The PDK used here is IHP SG13G2 with a modified .lib file: the timing, capacitance and power values were changed, while the .lef, .gds and wire RC files are unchanged. All results below are for the modified .lib, and differ from what the original PDK gives.

--- config.mk ---
export PLATFORM = ihp-sg13g2
export DESIGN_NAME = c_realign_buffer
export DESIGN_NICKNAME = d
export VERILOG_FILES = /design/src/rtl/c_realign_buffer_pkg.sv /design/src/rtl/c_realign_buffer_hw_fifo.sv /design/src/rtl/c_realign_buffer.sv
export SDC_FILE = /design/constraint.sdc
export NUM_CORES = 1
export LEC_CHECK = 0
export BUFFER_PORTS_ARGS = -buffer_cell sg13g2_buf_2
export CAP_MARGIN = 20
export CORE_MARGIN = 20
export CORE_UTILIZATION = 30
export DETAILED_ROUTE_END_ITERATION = 8
export HOLD_SLACK_MARGIN = 0.06
export LIB_FILES = /design/modified/sg13g2_stdcell_typ_1p20V_25C.lib
export PLACE_DENSITY = 0.49
export SLEW_MARGIN = 20
export SYNTH_ARGS = -nofsm -noshare
export SYNTH_HDL_FRONTEND = slang
export SYNTH_SLANG_ARGS = --single-unit
--- constraint.sdc ---
create_clock -name clk -period 1.92 [get_ports clk]
set_input_delay 0.192 -clock clk [delete_from_list [all_inputs] [get_ports clk]]
set_output_delay 0.192 -clock clk [all_outputs]
set_load 0.01 [all_outputs]
--- src/rtl/c_realign_buffer_pkg.sv ---
`default_nettype none
// ============================================================================
// Module  : c_realign_pkg
// Brief   : Shared types, constants and helpers for the halfword realign
//           buffer (state encoding, RVC classification).
// Revision: 1.0 - initial release
// ============================================================================
package c_realign_pkg;

    localparam int         HW_W         = 16;
    localparam logic [1:0] RVC_OPC_FULL = 2'b11;

    // ST_ALIGN: waiting for the first beat after reset/flush (leading halfwords dropped)
    // ST_RUN  : steady-state streaming, every halfword of a beat is kept
    typedef enum logic [0:0] {
        ST_ALIGN = 1'b0,
        ST_RUN   = 1'b1
    } state_t;

    // A halfword starts a compressed instruction unless its low two bits are 2'b11
    function automatic logic is_rvc(input logic [HW_W-1:0] hw);
        return (hw & {{(HW_W-2){1'b0}}, RVC_OPC_FULL}) != {{(HW_W-2){1'b0}}, RVC_OPC_FULL};
    endfunction

endpackage : c_realign_pkg
`default_nettype wire

--- src/rtl/c_realign_buffer_hw_fifo.sv ---
`default_nettype none
// ============================================================================
// Module  : c_hw_fifo
// Brief   : Circular halfword buffer. Accepts 0..FETCH_HW halfwords per cycle,
//           releases 0..2 per cycle, exposes occupancy and the two head
//           entries. Depth need not be a power of two.
// Revision: 1.0 - initial release
// ============================================================================
module c_hw_fifo
    import c_realign_pkg::*;
#(
    parameter int FETCH_HW = 2,
    parameter int DEPTH_HW = 6,
    localparam int PW  = (DEPTH_HW > 1) ? $clog2(DEPTH_HW) : 1,
    localparam int CW  = $clog2(DEPTH_HW + 1),
    localparam int PCW = $clog2(FETCH_HW + 1)
) (
    input  logic                     clk,
    input  logic                     rst,
    input  logic                     i_clear,
    input  logic [HW_W*FETCH_HW-1:0] i_push_data,
    input  logic [PCW-1:0]           i_push_cnt,
    input  logic [1:0]               i_pop_cnt,
    output logic [CW-1:0]            o_count,
    output logic [HW_W-1:0]          o_hw0,
    output logic [HW_W-1:0]          o_hw1
);

    logic [HW_W-1:0] r_mem [DEPTH_HW];
    logic [PW-1:0]   r_rd;
    logic [PW-1:0]   r_wr;
    logic [CW-1:0]   r_count;

    // Modulo-DEPTH_HW reduction; callers never exceed 2*DEPTH_HW-1
    function automatic logic [PW-1:0] f_wrap(input logic [PW:0] v);
        if (v >= (PW+1)'(DEPTH_HW))
            return PW'(v - (PW+1)'(DEPTH_HW));
        else
            return PW'(v);
    endfunction

    logic [PW-1:0] w_rd_p1;
    assign w_rd_p1 = f_wrap({1'b0, r_rd} + (PW+1)'(1));

    // Storage writes: halfword j of the (already shifted) beat lands at wr+j
    always_ff @(posedge clk) begin
        for (int j = 0; j < FETCH_HW; j++) begin
            if (!i_clear && (PCW'(j) < i_push_cnt))
                r_mem[f_wrap({1'b0, r_wr} + (PW+1)'(j))] <= i_push_data[j*HW_W +: HW_W];
        end
    end

    // Pointer and occupancy bookkeeping; clear wins over concurrent push/pop
    always_ff @(posedge clk or posedge rst) begin
        if (rst) begin
            r_rd    <= '0;
            r_wr    <= '0;
            r_count <= '0;
        end else if (i_clear) begin
            r_rd    <= '0;
            r_wr    <= '0;
            r_count <= '0;
        end else begin
            r_rd    <= f_wrap({1'b0, r_rd} + (PW+1)'(i_pop_cnt));
            r_wr    <= f_wrap({1'b0, r_wr} + (PW+1)'(i_push_cnt));
            r_count <= r_count + CW'(i_push_cnt) - CW'(i_pop_cnt);
        end
    end

    assign o_count = r_count;
    assign o_hw0   = r_mem[r_rd];
    assign o_hw1   = r_mem[w_rd_p1];

endmodule : c_hw_fifo
`default_nettype wire

--- src/rtl/c_realign_buffer.sv ---
`default_nettype none
// ============================================================================
// Module  : c_realign_buffer
// Brief   : Halfword-granular fetch buffer between I-memory and decode.
//           Reassembles mixed 16/32-bit instructions (including ones that
//           straddle fetch words), drops leading halfwords after a redirect,
//           and uses valid/ready on both sides.
// Revision: 1.0 - initial release
// ============================================================================
module c_realign_buffer
    import c_realign_pkg::*;
#(
    parameter int          FETCH_HW = 2,
    parameter int          DEPTH_HW = 6,
    parameter logic [31:0] RESET_PC = 32'h0000_0000,
    parameter logic [31:0] NOP_INST = 32'h0000_0013
) (
    input  logic                     clk,
    input  logic                     reset,
    input  logic                     flush_i,
    input  logic [31:0]              flush_pc_i,
    input  logic                     fetch_valid_i,
    input  logic [HW_W*FETCH_HW-1:0] fetch_data_i,
    output logic                     fetch_ready_o,
    output logic                     out_valid_o,
    input  logic                     out_ready_i,
    output logic [31:0]              inst_o,
    output logic [31:0]              pc_o,
    output logic                     is_compressed_o
);

    localparam int CW  = $clog2(DEPTH_HW + 1);
    localparam int PCW = $clog2(FETCH_HW + 1);
    // Drop index width: halfword position of a PC inside one fetch word
    localparam int DW  = (FETCH_HW > 1) ? $clog2(FETCH_HW) : 1;
    localparam logic [DW-1:0] c_RESET_DROP = (FETCH_HW > 1) ? RESET_PC[DW:1] : '0;

    state_t          r_state;
    logic [DW-1:0]   r_drop;
    logic [31:0]     r_head_pc;

    logic [CW-1:0]   w_count;
    logic [HW_W-1:0] w_hw0;
    logic [HW_W-1:0] w_hw1;
    logic            w_head_rvc;
    logic            w_push;
    logic            w_pop;
    logic [PCW-1:0]  w_push_cnt;
    logic [1:0]      w_pop_cnt;
    logic [HW_W*FETCH_HW-1:0] w_push_data;
    logic [31:0]     w_flush_pc;
    logic [DW-1:0]   w_flush_drop;
    logic [DW-1:0]   w_shift_hw;

    // Redirect target with bit 0 forced low (halfword alignment)
    assign w_flush_pc = flush_pc_i & 32'hFFFF_FFFE;

    if (FETCH_HW > 1) begin : g_drop
        assign w_flush_drop = w_flush_pc[DW:1];
    end else begin : g_no_drop
        assign w_flush_drop = '0;
    end

    // Head classification and delivery handshake
    assign w_head_rvc  = is_rvc(w_hw0);
    assign out_valid_o = (w_count != '0) && (w_head_rvc || (w_count >= CW'(2)));
    assign w_pop       = out_valid_o && out_ready_i && !flush_i;
    assign w_pop_cnt   = w_pop ? (w_head_rvc ? 2'd1 : 2'd2) : 2'd0;

    // Fetch side: only a full beat of free space grants ready (no pop credit)
    assign fetch_ready_o = (w_count <= CW'(DEPTH_HW - FETCH_HW)) && !reset;
    assign w_push        = fetch_valid_i && fetch_ready_o && !flush_i;
    assign w_shift_hw    = (r_state == ST_ALIGN) ? r_drop : '0;
    assign w_push_data   = fetch_data_i >> (HW_W * int'(w_shift_hw));
    assign w_push_cnt    = w_push ? (PCW'(FETCH_HW) - PCW'(w_shift_hw)) : '0;

    assign inst_o          = !out_valid_o ? NOP_INST
                           : w_head_rvc   ? {16'h0000, w_hw0}
                           :                {w_hw1, w_hw0};
    assign pc_o            = r_head_pc;
    assign is_compressed_o = out_valid_o && w_head_rvc;

    c_hw_fifo #(
        .FETCH_HW (FETCH_HW),
        .DEPTH_HW (DEPTH_HW)
    ) u_fifo (
        .clk         (clk),
        .rst         (reset),
        .i_clear     (flush_i),
        .i_push_data (w_push_data),
        .i_push_cnt  (w_push_cnt),
        .i_pop_cnt   (w_pop_cnt),
        .o_count     (w_count),
        .o_hw0       (w_hw0),
        .o_hw1       (w_hw1)
    );

    // Align/run FSM, drop count and head PC tracking; flush has top priority
    always_ff @(posedge clk or posedge reset) begin
        if (reset) begin
            r_state   <= ST_ALIGN;
            r_drop    <= c_RESET_DROP;
            r_head_pc <= RESET_PC;
        end else if (flush_i) begin
            r_state   <= ST_ALIGN;
            r_drop    <= w_flush_drop;
            r_head_pc <= w_flush_pc;
        end else begin
            if (r_state == ST_ALIGN && w_push)
                r_state <= ST_RUN;
            if (w_pop)
                r_head_pc <= r_head_pc + (w_head_rvc ? 32'd2 : 32'd4);
        end
    end

endmodule : c_realign_buffer
`default_nettype wire

--- ihp-sg13g2_excerpts/config.mk ---
# Excerpt of ihp-sg13g2/config.mk
# The design's config.mk overrides what is set with ?=.
export DONT_USE_CELLS += \
sg13g2_lgcp_1 \
sg13g2_sighold \
sg13g2_slgcp_1 \
sg13g2_dfrbp_2
export IO_PLACER_V ?= Metal2
export IO_PLACER_H ?= Metal3
export CORE_MARGIN ?= 17.5
export PLACE_DENSITY ?= 0.65
export MIN_ROUTING_LAYER    ?= Metal2
export MAX_ROUTING_LAYER    ?= Metal5
--- ihp-sg13g2_excerpts/tech.lef ---
# Excerpt of ihp-sg13g2/lef/sg13g2_tech.lef
LAYER Metal1
  TYPE ROUTING ;
  DIRECTION HORIZONTAL ;
  PITCH 0.42 ;
  WIDTH 0.16 ;
END Metal1
LAYER Metal2
  TYPE ROUTING ;
  DIRECTION VERTICAL ;
  PITCH 0.48 ;
  WIDTH 0.20 ;
END Metal2
LAYER Metal3
  TYPE ROUTING ;
  DIRECTION HORIZONTAL ;
  PITCH 0.42 ;
  WIDTH 0.20 ;
END Metal3
LAYER Metal4
  TYPE ROUTING ;
  DIRECTION VERTICAL ;
  PITCH 0.48 ;
  WIDTH 0.20 ;
END Metal4
LAYER Metal5
  TYPE ROUTING ;
  DIRECTION HORIZONTAL ;
  PITCH 0.42 ;
  WIDTH 0.20 ;
END Metal5
# Excerpt of ihp-sg13g2/lef/sg13g2_stdcell.lef
SITE CoreSite
  CLASS CORE ;
  SIZE 0.48 BY 3.78 ;
END CoreSite
--- ihp-sg13g2_excerpts/setRC.tcl ---
# Excerpt of ihp-sg13g2/setRC.tcl
# kohm/um and pF/um, for estimates until the routed wires are extracted.
set_layer_rc -layer Metal2 -resistance 2.53519E-03 -capacitance 1.69121E-04
set_layer_rc -layer Metal3 -resistance 1.54329E-03 -capacitance 1.82832E-04
set_layer_rc -layer Metal4 -resistance 6.31424E-04 -capacitance 1.66454E-04
set_layer_rc -layer Metal5 -resistance 6.84051E-04 -capacitance 8.57431E-05
set_wire_rc -signal -resistance 2.07259E-03 -capacitance 1.73072E-04
set_wire_rc -clock -resistance 2.48603E-03 -capacitance 1.44812E-04
--- ihp-sg13g2_excerpts/modified/cells.lib ---
/* Modified .lib (not the original IHP SG13G2 values) */
/* Excerpt of the modified library that the flow read. It holds, for a selection of cell families,
   the type with the most instances after synthesis. It also covers part of the worst setup path
   after layout. Delay tables are given for some arcs of that path, cut to the rows and columns near
   its slews and loads. Where several tables fit an arc's edges, the slowest sets its delay; tables
   that set no delay on this path are left out. Further tables are examples, with their first few
   index points only. Other cells, attributes and tables are omitted. */
/* /design/modified/sg13g2_stdcell_typ_1p20V_25C.lib (modified) */
library (sg13g2_stdcell_typ_1p20V_25C) {
  delay_model : table_lookup;
  capacitive_load_unit (1,pf);
  leakage_power_unit : "1pW";
  time_unit : "1ns";
  voltage_unit : "1V";
  nom_voltage : 1.2;
  power_lut_template (POWER_7x7ds1) {
    variable_1 : input_transition_time;
    variable_2 : total_output_net_capacitance;
  }
  lu_table_template (TIMING_DELAY_7x7ds1) {
    variable_1 : input_net_transition;
    variable_2 : total_output_net_capacitance;
  }
  power_lut_template (passive_POWER_7x1ds1) {
    variable_1 : input_transition_time;
  }
  cell (sg13g2_a21oi_1) {
    area : 9.072;
    cell_leakage_power : 254.139;
    pin (Y) {
      direction : "output";
      function : "!((A1*A2)+B1)";
      internal_power () {
        related_pin : "B1";
        rise_power (POWER_7x7ds1) {
          index_1 ("0.0186, 0.0966");
          index_2 ("0.001, 0.0234, 0.039");
          values ( \
            "0.00280007, 0.00335874, 0.00330721", \
            "0.00272585, 0.00304801, 0.00310798" \
          );
        }
      }
    }
    pin (A1) {
      direction : "input";
      capacitance : 0.00370712;
      rise_capacitance : 0.00367268;
      fall_capacitance : 0.00374156;
    }
    pin (A2) {
      direction : "input";
      capacitance : 0.00375087;
      rise_capacitance : 0.00380786;
      fall_capacitance : 0.00369389;
    }
    pin (B1) {
      direction : "input";
      capacitance : 0.0035403;
      rise_capacitance : 0.00362702;
      fall_capacitance : 0.00345358;
    }
  }
  cell (sg13g2_a221oi_1) {
    area : 14.5152;
    pin (Y) {
      direction : "output";
      function : "!((A1*A2)+(B1*B2)+C1)";
      timing () {
        related_pin : "A2";
        timing_sense : negative_unate;
        timing_type : combinational;
        when : "(A1 * B1 * !B2 * !C1)";
        cell_rise (TIMING_DELAY_7x7ds1) {
          index_1 ("0.174, 0.3294, 0.6408");
          index_2 ("0.001, 0.0234");
          values ( \
            "0.159283, 0.350829", \
            "0.188213, 0.390607", \
            "0.226941, 0.457428" \
          );
        }
      }
    }
    pin (A1) {
      direction : "input";
      capacitance : 0.00364886;
      rise_capacitance : 0.00361774;
      fall_capacitance : 0.00367998;
    }
    pin (A2) {
      direction : "input";
      capacitance : 0.00369304;
      rise_capacitance : 0.00375243;
      fall_capacitance : 0.00363365;
    }
    pin (B1) {
      direction : "input";
      capacitance : 0.00359717;
      rise_capacitance : 0.00358694;
      fall_capacitance : 0.00360741;
    }
    pin (B2) {
      direction : "input";
      capacitance : 0.00371533;
      rise_capacitance : 0.00379486;
      fall_capacitance : 0.00363581;
    }
    pin (C1) {
      direction : "input";
      capacitance : 0.00351276;
      rise_capacitance : 0.00360805;
      fall_capacitance : 0.00341747;
    }
  }
  cell (sg13g2_and3_1) {
    area : 12.7008;
    cell_leakage_power : 291.857;
    pin (X) {
      direction : "output";
      function : "(A*B*C)";
      timing () {
        related_pin : "A";
        timing_sense : positive_unate;
        timing_type : combinational;
        cell_rise (TIMING_DELAY_7x7ds1) {
          index_1 ("0.0186, 0.0966, 0.174");
          index_2 ("0.001, 0.0234, 0.039");
          values ( \
            "0.0764153, 0.140682, 0.17805", \
            "0.103445, 0.168145, 0.205759", \
            "0.123122, 0.189127, 0.226759" \
          );
        }
      }
    }
    pin (A) {
      direction : "input";
      capacitance : 0.00339786;
      rise_capacitance : 0.00338832;
      fall_capacitance : 0.00340739;
    }
    pin (B) {
      direction : "input";
      capacitance : 0.00336931;
      rise_capacitance : 0.00342575;
      fall_capacitance : 0.00331287;
    }
    pin (C) {
      direction : "input";
      capacitance : 0.00338012;
      rise_capacitance : 0.00345266;
      fall_capacitance : 0.00330759;
    }
  }
  cell (sg13g2_buf_1) {
    area : 7.2576;
    cell_leakage_power : 142.309;
    pin (X) {
      direction : "output";
      function : "A";
      timing () {
        related_pin : "A";
        timing_sense : positive_unate;
        timing_type : combinational;
        cell_rise (TIMING_DELAY_7x7ds1) {
          index_1 ("0.0186, 0.0966");
          index_2 ("0.0234, 0.039, 0.0648");
          values ( \
            "0.0645764, 0.088979, 0.129259", \
            "0.0835677, 0.10801, 0.148226" \
          );
        }
      }
    }
    pin (A) {
      direction : "input";
      capacitance : 0.00219549;
      rise_capacitance : 0.00222395;
      fall_capacitance : 0.00216703;
    }
  }
  cell (sg13g2_buf_2) {
    area : 9.072;
    pin (X) {
      direction : "output";
      function : "A";
      timing () {
        related_pin : "A";
        timing_sense : positive_unate;
        timing_type : combinational;
        cell_rise (TIMING_DELAY_7x7ds1) {
          index_1 ("0.174, 0.3294, 0.6408");
          index_2 ("0.001, 0.0468");
          values ( \
            "0.0659305, 0.10664", \
            "0.0855635, 0.128642", \
            "0.112525, 0.161139" \
          );
        }
      }
    }
    pin (A) {
      direction : "input";
      capacitance : 0.00254068;
      rise_capacitance : 0.00258311;
      fall_capacitance : 0.00249825;
    }
  }
  cell (sg13g2_dfrbpq_1) {
    area : 48.9888;
    cell_leakage_power : 551.357;
    pin (Q) {
      direction : "output";
      function : "IQ";
      timing () {
        related_pin : "CLK";
        timing_sense : non_unate;
        timing_type : rising_edge;
        cell_rise (TIMING_DELAY_7x7ds1) {
          index_1 ("0.0186, 0.0966, 0.174");
          index_2 ("0.001, 0.0234, 0.039");
          values ( \
            "0.104729, 0.148443, 0.177464", \
            "0.129902, 0.174, 0.2031", \
            "0.1471, 0.191118, 0.22021" \
          );
        }
      }
    }
    pin (CLK) {
      direction : "input";
      capacitance : 0.0026312;
      rise_capacitance : 0.00282088;
      fall_capacitance : 0.00240989;
      internal_power () {
        rise_power (passive_POWER_7x1ds1) {
          index_1 ("0.0186, 0.0966");
          values ( \
            "0.0117096, 0.0113001" \
          );
        }
      }
    }
    pin (D) {
      direction : "input";
      capacitance : 0.00134864;
      rise_capacitance : 0.00133905;
      fall_capacitance : 0.00135823;
    }
    pin (RESET_B) {
      direction : "input";
      capacitance : 0.00483233;
      rise_capacitance : 0.00484176;
      fall_capacitance : 0.00482446;
    }
    ff (IQ,IQN) {
      clear : "RESET_B'";
      clocked_on : "CLK";
      next_state : "D";
    }
  }
  cell (sg13g2_inv_1) {
    area : 5.4432;
    cell_leakage_power : 145.537;
    pin (Y) {
      direction : "output";
      function : "!(A)";
      timing () {
        related_pin : "A";
        timing_sense : negative_unate;
        timing_type : combinational;
        cell_rise (TIMING_DELAY_7x7ds1) {
          index_1 ("0.0186, 0.0966, 0.174");
          index_2 ("0.001, 0.0234");
          values ( \
            "0.0152179, 0.0628237", \
            "0.0294767, 0.0942605", \
            "0.0365999, 0.119162" \
          );
        }
      }
    }
    pin (A) {
      direction : "input";
      capacitance : 0.00369901;
      rise_capacitance : 0.00376577;
      fall_capacitance : 0.00363227;
    }
  }
  cell (sg13g2_mux2_1) {
    area : 18.144;
    cell_leakage_power : 263.583;
    pin (X) {
      direction : "output";
      function : "(!S*A0)+(S*A1)";
      timing () {
        related_pin : "S";
        timing_sense : negative_unate;
        timing_type : combinational;
        when : "(A0 * !A1)";
        cell_fall (TIMING_DELAY_7x7ds1) {
          index_1 ("0.0186, 0.0966, 0.174");
          index_2 ("0.001, 0.0234");
          values ( \
            "0.0928667, 0.137138", \
            "0.115235, 0.159458", \
            "0.129488, 0.173633" \
          );
        }
      }
    }
    pin (A0) {
      direction : "input";
      capacitance : 0.00328105;
      rise_capacitance : 0.00333115;
      fall_capacitance : 0.00323093;
    }
    pin (A1) {
      direction : "input";
      capacitance : 0.00340384;
      rise_capacitance : 0.00345374;
      fall_capacitance : 0.00335394;
    }
    pin (S) {
      direction : "input";
      capacitance : 0.00595937;
      rise_capacitance : 0.00601398;
      fall_capacitance : 0.00590476;
    }
  }
  cell (sg13g2_mux4_1) {
    area : 38.1024;
    pin (X) {
      direction : "output";
      function : "(A0*(!S0*!S1))+(A1*(S0*!S1))+(A2*(!S0*S1))+(A3*(S0*S1))";
      timing () {
        related_pin : "A1";
        timing_sense : positive_unate;
        timing_type : combinational;
        cell_fall (TIMING_DELAY_7x7ds1) {
          index_1 ("0.0186, 0.0966");
          index_2 ("0.001, 0.0234, 0.039");
          values ( \
            "0.108395, 0.161686, 0.187934", \
            "0.128865, 0.1822, 0.208734" \
          );
        }
      }
    }
    pin (A0) {
      direction : "input";
      capacitance : 0.00328323;
      rise_capacitance : 0.00333454;
      fall_capacitance : 0.00323193;
    }
    pin (A1) {
      direction : "input";
      capacitance : 0.00325649;
      rise_capacitance : 0.00330465;
      fall_capacitance : 0.00320835;
    }
    pin (A2) {
      direction : "input";
      capacitance : 0.00328164;
      rise_capacitance : 0.0033309;
      fall_capacitance : 0.00323237;
    }
    pin (A3) {
      direction : "input";
      capacitance : 0.00335452;
      rise_capacitance : 0.0034024;
      fall_capacitance : 0.00330662;
    }
    pin (S0) {
      direction : "input";
      capacitance : 0.00973356;
      rise_capacitance : 0.0116002;
      fall_capacitance : 0.00786694;
    }
    pin (S1) {
      direction : "input";
      capacitance : 0.0059213;
      rise_capacitance : 0.00598649;
      fall_capacitance : 0.0058561;
    }
  }
  cell (sg13g2_nand2_1) {
    area : 7.2576;
    cell_leakage_power : 90.1826;
    pin (Y) {
      direction : "output";
      function : "!(A*B)";
      timing () {
        related_pin : "A";
        timing_sense : negative_unate;
        timing_type : combinational;
        cell_rise (TIMING_DELAY_7x7ds1) {
          index_1 ("0.0186, 0.0966");
          index_2 ("0.001, 0.0234");
          values ( \
            "0.0170385, 0.0651452", \
            "0.0327792, 0.0971347" \
          );
        }
      }
    }
    pin (A) {
      direction : "input";
      capacitance : 0.00337654;
      rise_capacitance : 0.00342534;
      fall_capacitance : 0.00332774;
    }
    pin (B) {
      direction : "input";
      capacitance : 0.0034844;
      rise_capacitance : 0.00362236;
      fall_capacitance : 0.00334643;
    }
  }
  cell (sg13g2_nor2_1) {
    area : 7.2576;
    cell_leakage_power : 124.385;
    pin (Y) {
      direction : "output";
      function : "!(A+B)";
      timing () {
        related_pin : "A";
        timing_sense : negative_unate;
        timing_type : combinational;
        cell_rise (TIMING_DELAY_7x7ds1) {
          index_1 ("0.0186, 0.0966, 0.174");
          index_2 ("0.001, 0.0234, 0.039");
          values ( \
            "0.0369142, 0.152167, 0.231172", \
            "0.0577373, 0.179555, 0.258826", \
            "0.0690518, 0.203452, 0.283735" \
          );
        }
      }
    }
    pin (A) {
      direction : "input";
      capacitance : 0.00334475;
      rise_capacitance : 0.0033134;
      fall_capacitance : 0.0033761;
    }
    pin (B) {
      direction : "input";
      capacitance : 0.00321097;
      rise_capacitance : 0.00329205;
      fall_capacitance : 0.00312987;
    }
  }
  cell (sg13g2_o21ai_1) {
    area : 9.072;
    cell_leakage_power : 216.554;
    pin (Y) {
      direction : "output";
      function : "!((A1+A2)*B1)";
      timing () {
        related_pin : "A1";
        timing_sense : negative_unate;
        timing_type : combinational;
        cell_rise (TIMING_DELAY_7x7ds1) {
          index_1 ("0.0186, 0.0966");
          index_2 ("0.001, 0.0234, 0.039");
          values ( \
            "0.0634994, 0.212446, 0.314435", \
            "0.0905809, 0.24323, 0.345488" \
          );
        }
      }
      internal_power () {
        related_pin : "B1";
        rise_power (POWER_7x7ds1) {
          index_1 ("0.0186, 0.0966, 0.174");
          index_2 ("0.001, 0.0234, 0.039");
          values ( \
            "0.00226124, 0.00294696, 0.00293678", \
            "0.00205646, 0.00263182, 0.00268385", \
            "0.00225444, 0.00243867, 0.00262073" \
          );
        }
      }
    }
    pin (A1) {
      direction : "input";
      capacitance : 0.00404586;
      rise_capacitance : 0.00415702;
      fall_capacitance : 0.0039347;
    }
    pin (A2) {
      direction : "input";
      capacitance : 0.00400872;
      rise_capacitance : 0.00423305;
      fall_capacitance : 0.00378439;
    }
    pin (B1) {
      direction : "input";
      capacitance : 0.00385156;
      rise_capacitance : 0.00395954;
      fall_capacitance : 0.00374357;
    }
  }
  cell (sg13g2_or2_1) {
    area : 9.072;
    cell_leakage_power : 259.663;
    pin (X) {
      direction : "output";
      function : "(A+B)";
      timing () {
        related_pin : "A";
        timing_sense : positive_unate;
        timing_type : combinational;
        cell_rise (TIMING_DELAY_7x7ds1) {
          index_1 ("0.0186, 0.0966, 0.174");
          index_2 ("0.001, 0.0234, 0.039");
          values ( \
            "0.0529847, 0.115001, 0.155828", \
            "0.0879186, 0.150426, 0.191303", \
            "0.110447, 0.173772, 0.21461" \
          );
        }
      }
    }
    pin (A) {
      direction : "input";
      capacitance : 0.00281437;
      rise_capacitance : 0.0028036;
      fall_capacitance : 0.00282514;
    }
    pin (B) {
      direction : "input";
      capacitance : 0.00261872;
      rise_capacitance : 0.00267781;
      fall_capacitance : 0.00255961;
    }
  }
  cell (sg13g2_tiehi) {
    area : 7.2576;
    cell_leakage_power : 134.133;
    pin (L_HI) {
      direction : "output";
      function : "1";
    }
  }
  cell (sg13g2_xor2_1) {
    area : 14.5152;
    cell_leakage_power : 354.849;
    pin (X) {
      direction : "output";
      function : "(A^B)";
      timing () {
        related_pin : "A";
        timing_sense : non_unate;
        timing_type : combinational;
        cell_rise (TIMING_DELAY_7x7ds1) {
          index_1 ("0.0186, 0.0966");
          index_2 ("0.001, 0.0234");
          values ( \
            "0.0305376, 0.0991468", \
            "0.0454166, 0.116359" \
          );
        }
      }
    }
    pin (A) {
      direction : "input";
      capacitance : 0.00723904;
      rise_capacitance : 0.0073252;
      fall_capacitance : 0.00715287;
    }
    pin (B) {
      direction : "input";
      capacitance : 0.00647087;
      rise_capacitance : 0.00657313;
      fall_capacitance : 0.00636861;
    }
  }
}
Results with the modified .lib:
# After elaboration in Yosys (flattened, before gate mapping)
# Memories as Yosys holds them, arrays and structs flattened.
# Index checks and enable logic that the tools add are counted.
[op_classes]
addsub = 13
magnitude_cmp = 9
eq_ne = 1
shift = 1
n_mux = 25
n_bitwise = 1
n_reduce_logical = 16
[ops]
columns = ["op", "n"]
rows = [
  ["$mux W32", 4],
  ["$mux W3", 11],
  ["$add A32 B3 Y32", 1],
  ["$shr A32 B5 Y32", 1],
  ["$ge A4 B3 Y1 const B", 4],
  ["$sub A3 B3 Y3 const B", 5],
  ["$logic_and A1 B1 Y1", 10],
  ["$add A3 B1 Y4 const B", 2],
  ["$add A3 B2 Y4", 2],
  ["$mux W1", 7],
  ["$mux W2", 3],
  ["$lt A1 B2 Y1 const A", 2],
  ["$reduce_bool A2 Y1", 2],
  ["$add A3 B2 Y3", 1],
  ["$ge A3 B2 Y1 const B", 1],
  ["$ge A3 B3 Y1 const B", 1],
  ["$le A3 B3 Y1 const B", 1],
  ["$reduce_bool A3 Y1", 1],
  ["$sub A3 B2 Y3", 1],
  ["$logic_not A1 Y1", 2],
  ["$ne A2 B2 Y1 const B", 1],
  ["$sub A2 B1 Y2 const A", 1],
  ["$logic_or A1 B1 Y1", 1],
  ["$not A1 Y1", 1],
]
[totals]
regBits = 43
ram_bits = 96
output_inout_bits = 67
wordCells = 73
n_memories = 1
[mem_list]
columns = ["memory", "words", "word_bits", "read_ports", "rd_clocked_by_memory_dff", "wr", "line", "text"]
rows = [
  ["u_fifo.r_mem", 6, 16, 2, 0, 2, "c_realign_buffer_hw_fifo.sv:29", "logic [HW_W-1:0] r_mem [DEPTH_HW];"],
]

# Longest topological paths before layout
# An unclocked memory read counts as a cell.
[logic_depth]
ltp_word = 11
ltp_mapped = 11
mapped_depth_nobuf = 7

# Modules after synthesis
# From an unflattened synthesis, not the netlist that was laid out.
[hier_totals]
hier_cells = 1113
area_unflattened_um2 = 17098.3
[modules_own_cells]
columns = ["module", "n_inst", "cells_per_inst", "area_each_um2"]
rows = [
  ["c_hw_fifo", 1, 792, 12555.2],
  ["c_realign_buffer", 1, 321, 4543.1],
]

# Worst setup path before layout
# OpenSTA, ideal clock, no wires.
[synth_timing]
path_kind = "input to register"
from = "input port reset"
to = "memory u_fifo.r_mem[1][10]"
arrival_time_ns = 1.346
setup_slack_ns = 0.495
cell_stages = 8
path_buffers = 3
path_cell_list = "inv_1 and3_1 buf_2 nand2b_2 nor2_1 buf_1 buf_2 mux2_1"
[synth_rtl]
columns = ["element", "line", "text"]
rows = [
  ["from (decl)", "c_realign_buffer.sv:19", "input logic reset,"],
  ["to (decl)", "c_realign_buffer_hw_fifo.sv:29", ""],
]

# Worst setup path in the final report
[layout_timing]
from = "register u_fifo.r_rd[1]"
to = "output port inst_o[5]"
[layout_via]
elab_chain_len = 5
word_cells_on_any_way = 6
classes_between = "1 x eq/ne; 2 x mux; 2 x reduce/logical; 1 x memory"
[layout_rtl]
columns = ["element", "line", "text"]
rows = [
  ["from (decl)", "c_realign_buffer_hw_fifo.sv:30", "logic [PW-1:0] r_rd;"],
  ["from (signal assigned)", "c_realign_buffer_hw_fifo.sv:64", "r_rd <= f_wrap({1'b0, r_rd} + (PW+1)'(i_pop_cnt));"],
  ["$mem_v2 Z6 W16 (*)", "-", ""],
  ["$ne A2 B2 Y1", "c_realign_buffer_pkg.sv:22", "return (hw & {{(HW_W-2){1'b0}}, RVC_OPC_FULL}) != {{(HW_W-2){1'b0}}, RVC_OPC_FULL};"],
  ["$logic_or A1 B1 Y1", "c_realign_buffer.sv:66", "assign out_valid_o = (w_count != '0) && (w_head_rvc || (w_count >= CW'(2)));"],
  ["$logic_and A1 B1 Y1", "c_realign_buffer.sv:66", ""],
  ["$mux W32 (*)", "c_realign_buffer.sv:77", "assign inst_o = !out_valid_o ? NOP_INST"],
  ["to (decl)", "c_realign_buffer.sv:27", "output logic [31:0] inst_o,"],
]
# Mark *: on every way between the ends. The rest lies on a longest branch, timed or not.

# Cells and area after synthesis, for the excerpt's cell types
[synth_cell_usage]
columns = ["lib_cell", "n", "area_um2"]
rows = [
  ["o21ai_1", 140, 1270.1],
  ["nor2_1", 139, 1008.8],
  ["dfrbpq_1", 138, 6760.5],
  ["a21oi_1", 114, 1034.2],
  ["buf_1", 95, 689.5],
  ["nand2_1", 70, 508.0],
  ["a221oi_1", 35, 508.0],
  ["inv_1", 33, 179.6],
  ["mux2_1", 24, 435.5],
  ["xor2_1", 20, 290.3],
  ["mux4_1", 16, 609.6],
  ["and3_1", 9, 114.3],
  ["buf_2", 6, 54.4],
  ["or2_1", 4, 36.3],
  ["tiehi", 1, 7.3],
  ["types not in the excerpt (24)", 216, 2329.8],
  ["all cells", 1060, 15836.2],
]

# Cell delays on the worst setup path of the routed design
# With extracted wires. A load is pins plus wire; the timer also models wire resistance, so a delay can differ from the table's value at that load.
[layout_path_start]
path_kind = "register to output"
launch_clock_arrival_ns = 0.1868
[layout_arcs]
columns = ["lib_cell", "pins", "edge_in_out", "input_wire_delay_ns", "input_slew_ns", "fanout", "output_load_pF", "arc_delay_ns", "out_arrival_ns"]
rows = [
  ["dfrbpq_1", "CLK->Q", "rise->rise", 0.0000, 0.0139, 6, 0.0302, 0.1591, 0.3460],
  ["buf_1", "A->X", "rise->rise", 0.0004, 0.0860, 8, 0.0613, 0.1394, 0.4858],
  ["mux2_1", "S->X", "rise->fall", 0.0013, 0.1422, 1, 0.0050, 0.1314, 0.6185],
  ["mux4_1", "A1->X", "fall->fall", 0.0000, 0.0269, 2, 0.0160, 0.1459, 0.7645],
  ["nand2_1", "A->Y", "fall->rise", 0.0004, 0.0535, 2, 0.0089, 0.0435, 0.8085],
  ["nand2_1", "B->Y", "rise->fall", 0.0001, 0.0381, 8, 0.0827, 0.2834, 1.0919],
  ["a221oi_1", "A2->Y", "fall->rise", 0.0008, 0.3500, 1, 0.0152, 0.3205, 1.4132],
  ["buf_2", "A->X", "rise->rise", 0.0004, 0.2473, 1, 0.0140, 0.0870, 1.5006],
]
[layout_capture]
arrival_time_ns = 1.5009
required_time_ns = 1.7280
setup_slack_ns = 0.2271

Results with the modified .lib:
==> impl_metrics.env <==
export IMPL_syn_area_sq_um=15800
export IMPL_worst_ep_required_time_ns=1.73
export IMPL_slew_violations=0
export IMPL_grt_max_degree=17
export IMPL_num_rows=60
export IMPL_wl_microns=42400
export IMPL_grt_pass1_wl_microns=62500
export IMPL_synth_seq_area_share_pct=42.7
export IMPL_synthCells=1060
export IMPL_startpoint="u_fifo.r_rd[1]"
export IMPL_clkLatencyLatePin_ns=0.19
export IMPL_avgSynthCellArea_sq_um=14.9
export IMPL_gp_congestion=0.533
export IMPL_worstPathArrival_ns=1.50
export IMPL_yosysTopAreaCell="dfrbpq_1"
export IMPL_p_per_area_nw_per_um2=644
export IMPL_setup_worst_path_start_class="register"
export IMPL_drt_initial_drc_count=416
export IMPL_numCtsBuffers=49
export IMPL_layout_min_cycle_time_ns=1.69
export IMPL_place_ws_ns=0.411
export IMPL_ios=136
export IMPL_p_leak_nw=4690
export IMPL_cts_tree="done"
export IMPL_clockRootBuffer="buf_8"
export IMPL_synth_cell_types=39
export IMPL_first_pass_iters=4
export IMPL_worstPathCellList="buf_1 > mux2_1 > mux4_1 > nand2_1 > nand2_1 > a221oi_1 > buf_2"
export IMPL_final_antenna_net_count=0
export IMPL_r2r_start="u_fifo.r_rd[1]"
export IMPL_netlist_top_cells_area="dfrbpq_1, o21ai_1, a21oi_1"
export IMPL_crit_type="register to output pin"
export IMPL_clock_sinks=138
export IMPL_via_per_inst=6.07
export IMPL_relSlewSlack_pct=70.1
export IMPL_final_net_count=1419
export IMPL_dp_hpwl_microns=32700
export IMPL_htreeDepth=5
export IMPL_worst_pin_slew_ns=0.749
export IMPL_fmax_ghz=0.591
export IMPL_rr_worst_depth=10
export IMPL_drc=0
export IMPL_slowest_delay_ns=0.32
export IMPL_rsz0062_at_grt="no"
export IMPL_violations="max-fanout violations"
export IMPL_antenna_cells=0
export IMPL_r2r_end="pc_o[25]"
export IMPL_finalSetupViolCount=0
export IMPL_min_from="flush_pc_i[3]"
export IMPL_synth_main_ff_cell="dfrbpq_1"
export IMPL_ir_drop_mv=7.85
export IMPL_power_mw=12.4
export IMPL_cts_clk_slew_worst_paths_ns=0.01
export IMPL_skew_ns=0.00910
export IMPL_track_usage_pct=7.54
export IMPL_r2r_setup_slack_ns=0.45
export IMPL_synth_seq_cells=138
export IMPL_routedWlPerCell_microns=31.2
export IMPL_start_util_pct=30.4
export IMPL_critPathCaptureType="output pin"
export IMPL_crit_slowest_cell="a221oi_1"
export IMPL_tns_ns=0
export IMPL_post_cts_resized=0
export IMPL_max_cap_violations=0
export IMPL_dieArea_sq_um=72800
export IMPL_fin_cells=1358
export IMPL_core_area_sq_um=52000
export IMPL_fanout_violations=1
export IMPL_final_area_sq_um=19300
export IMPL_yosysMostFrequentCell="o21ai_1"
export IMPL_path_common_cell="nand2_1"
export IMPL_finalHoldViolations=0
export IMPL_hold_path_class="input pin to register"
export IMPL_area_delta_synth_final_pct=21.8
export IMPL_synth_top_area_share_pct=42.7
export IMPL_yosys_warnings=1
export IMPL_die_y_microns=270
export IMPL_layout_setup_ws_ns=0.227
export IMPL_period_share_pct=88.2
export IMPL_hold_end="pc_o[3]"
export IMPL_postCtsSetupRepairBufs=0
export IMPL_io_buffers=133
export IMPL_antenna_found_initial=0
export IMPL_vias=8240
export IMPL_clk_path_buf_depth=3
export IMPL_yosys_top_cells_count="o21ai_1, nor2_1, dfrbpq_1"
export IMPL_grt_pass1_vias=8424
export IMPL_dp_cells=1299
export IMPL_postCtsHoldBufs=0
export IMPL_tap_cells=0
export IMPL_die_w_microns=270
export IMPL_placed_area_sq_um=17700
export IMPL_status="complete, but fails checks"
export IMPL_worstPathMaxFanout=8
export IMPL_grt_ovfl_total=0
export IMPL_drive_gt1_share_pct=15.5
export IMPL_holdPathStages=3
registers in the layout, summed over array words and instances, names as in the netlist:
| name | cells |
|---|---|
| u_fifo.o_count | 3 |
| r_drop | 1 |
| r_state | 1 |
| u_fifo.r_mem | 96 |
| u_fifo.r_wr | 3 |
| u_fifo.r_rd | 3 |
| pc_o | 31 |
through the flow:
step,hold WS [ns],util (%)
6_report,0.117,37.1
5_1_grt,0.0794,37.1
4_1_cts,0.0809,37.1
3_5_place_dp,0.212,34.0
3_3_place_gp,0.208,34.0
2_1_floorplan,0.200,-
routing by layer:
layer	wire length (microns)	share of wire [%]	track usage, %
Metal5	43	0.10	0
Metal4	877	2.1	0.0712
Metal3	19200	45	12.4
Metal2	22300	53	18.3
cell families after synthesis:
family | after synthesis | share of synthesized area (%)
simple gates | 365 | 19.4
compound gates | 337 | 21.1
buf+inv | 142 | 6.87
flops | 138 | 42.7
mux | 40 | 6.60
xor+xnor | 36 | 3.30
other cells | 2 | 0.0917
where the power goes:
part           switching, mW  internal [mW]
clock                   1.06           2.87
sequential             0.422           5.04
combinational           1.58           1.46
total                   3.06           9.36
placed cells by master, fill, tap and decap left out, types with 45 or more instances in the layout:
cell and count:
nor2_1 139, buf_1 116, o21ai_1 140, nand2_1 70
tiehi 96, buf_2 147, a22oi_1 45, nor2b_1 46
a21oi_1 114, dfrbpq_1 138
layout make-up:
| class | count | area (sq um) |
|---|---|---|
| Tie cell | 97 | 704 |
| Clock buffer | 59 | 1590 |
| Timing Repair Buffer | 253 | 2080 |
| Fill cell | 3425 | 32700 |
| Multi-Input combinational cell | 778 | 7970 |
| Inverter | 33 | 180 |
| Sequential cell | 138 | 6760 |
worst max path at each step:
stage / endpoint / slack, ns / cells past startpoint
2_1_floorplan: u_fifo.r_mem[1][10] / 0.49 / 8
3_3_place_gp: inst_o[5] / 0.42 / 7
3_5_place_dp: inst_o[6] / 0.41 / 8
4_1_cts: inst_o[6] / 0.20 / 8
5_1_grt: inst_o[6] / 0.10 / 8
6_report: inst_o[5] / 0.23 / 7
critical path, delay by kind of cell (launching register included):
kind / cells / cell delay [ns]
mux: 2 / 0.28
flops: 1 / 0.16
buf+inv: 2 / 0.23
simple gates: 2 / 0.32
compound gates: 1 / 0.32
Power figures use the tool's default switching activity.
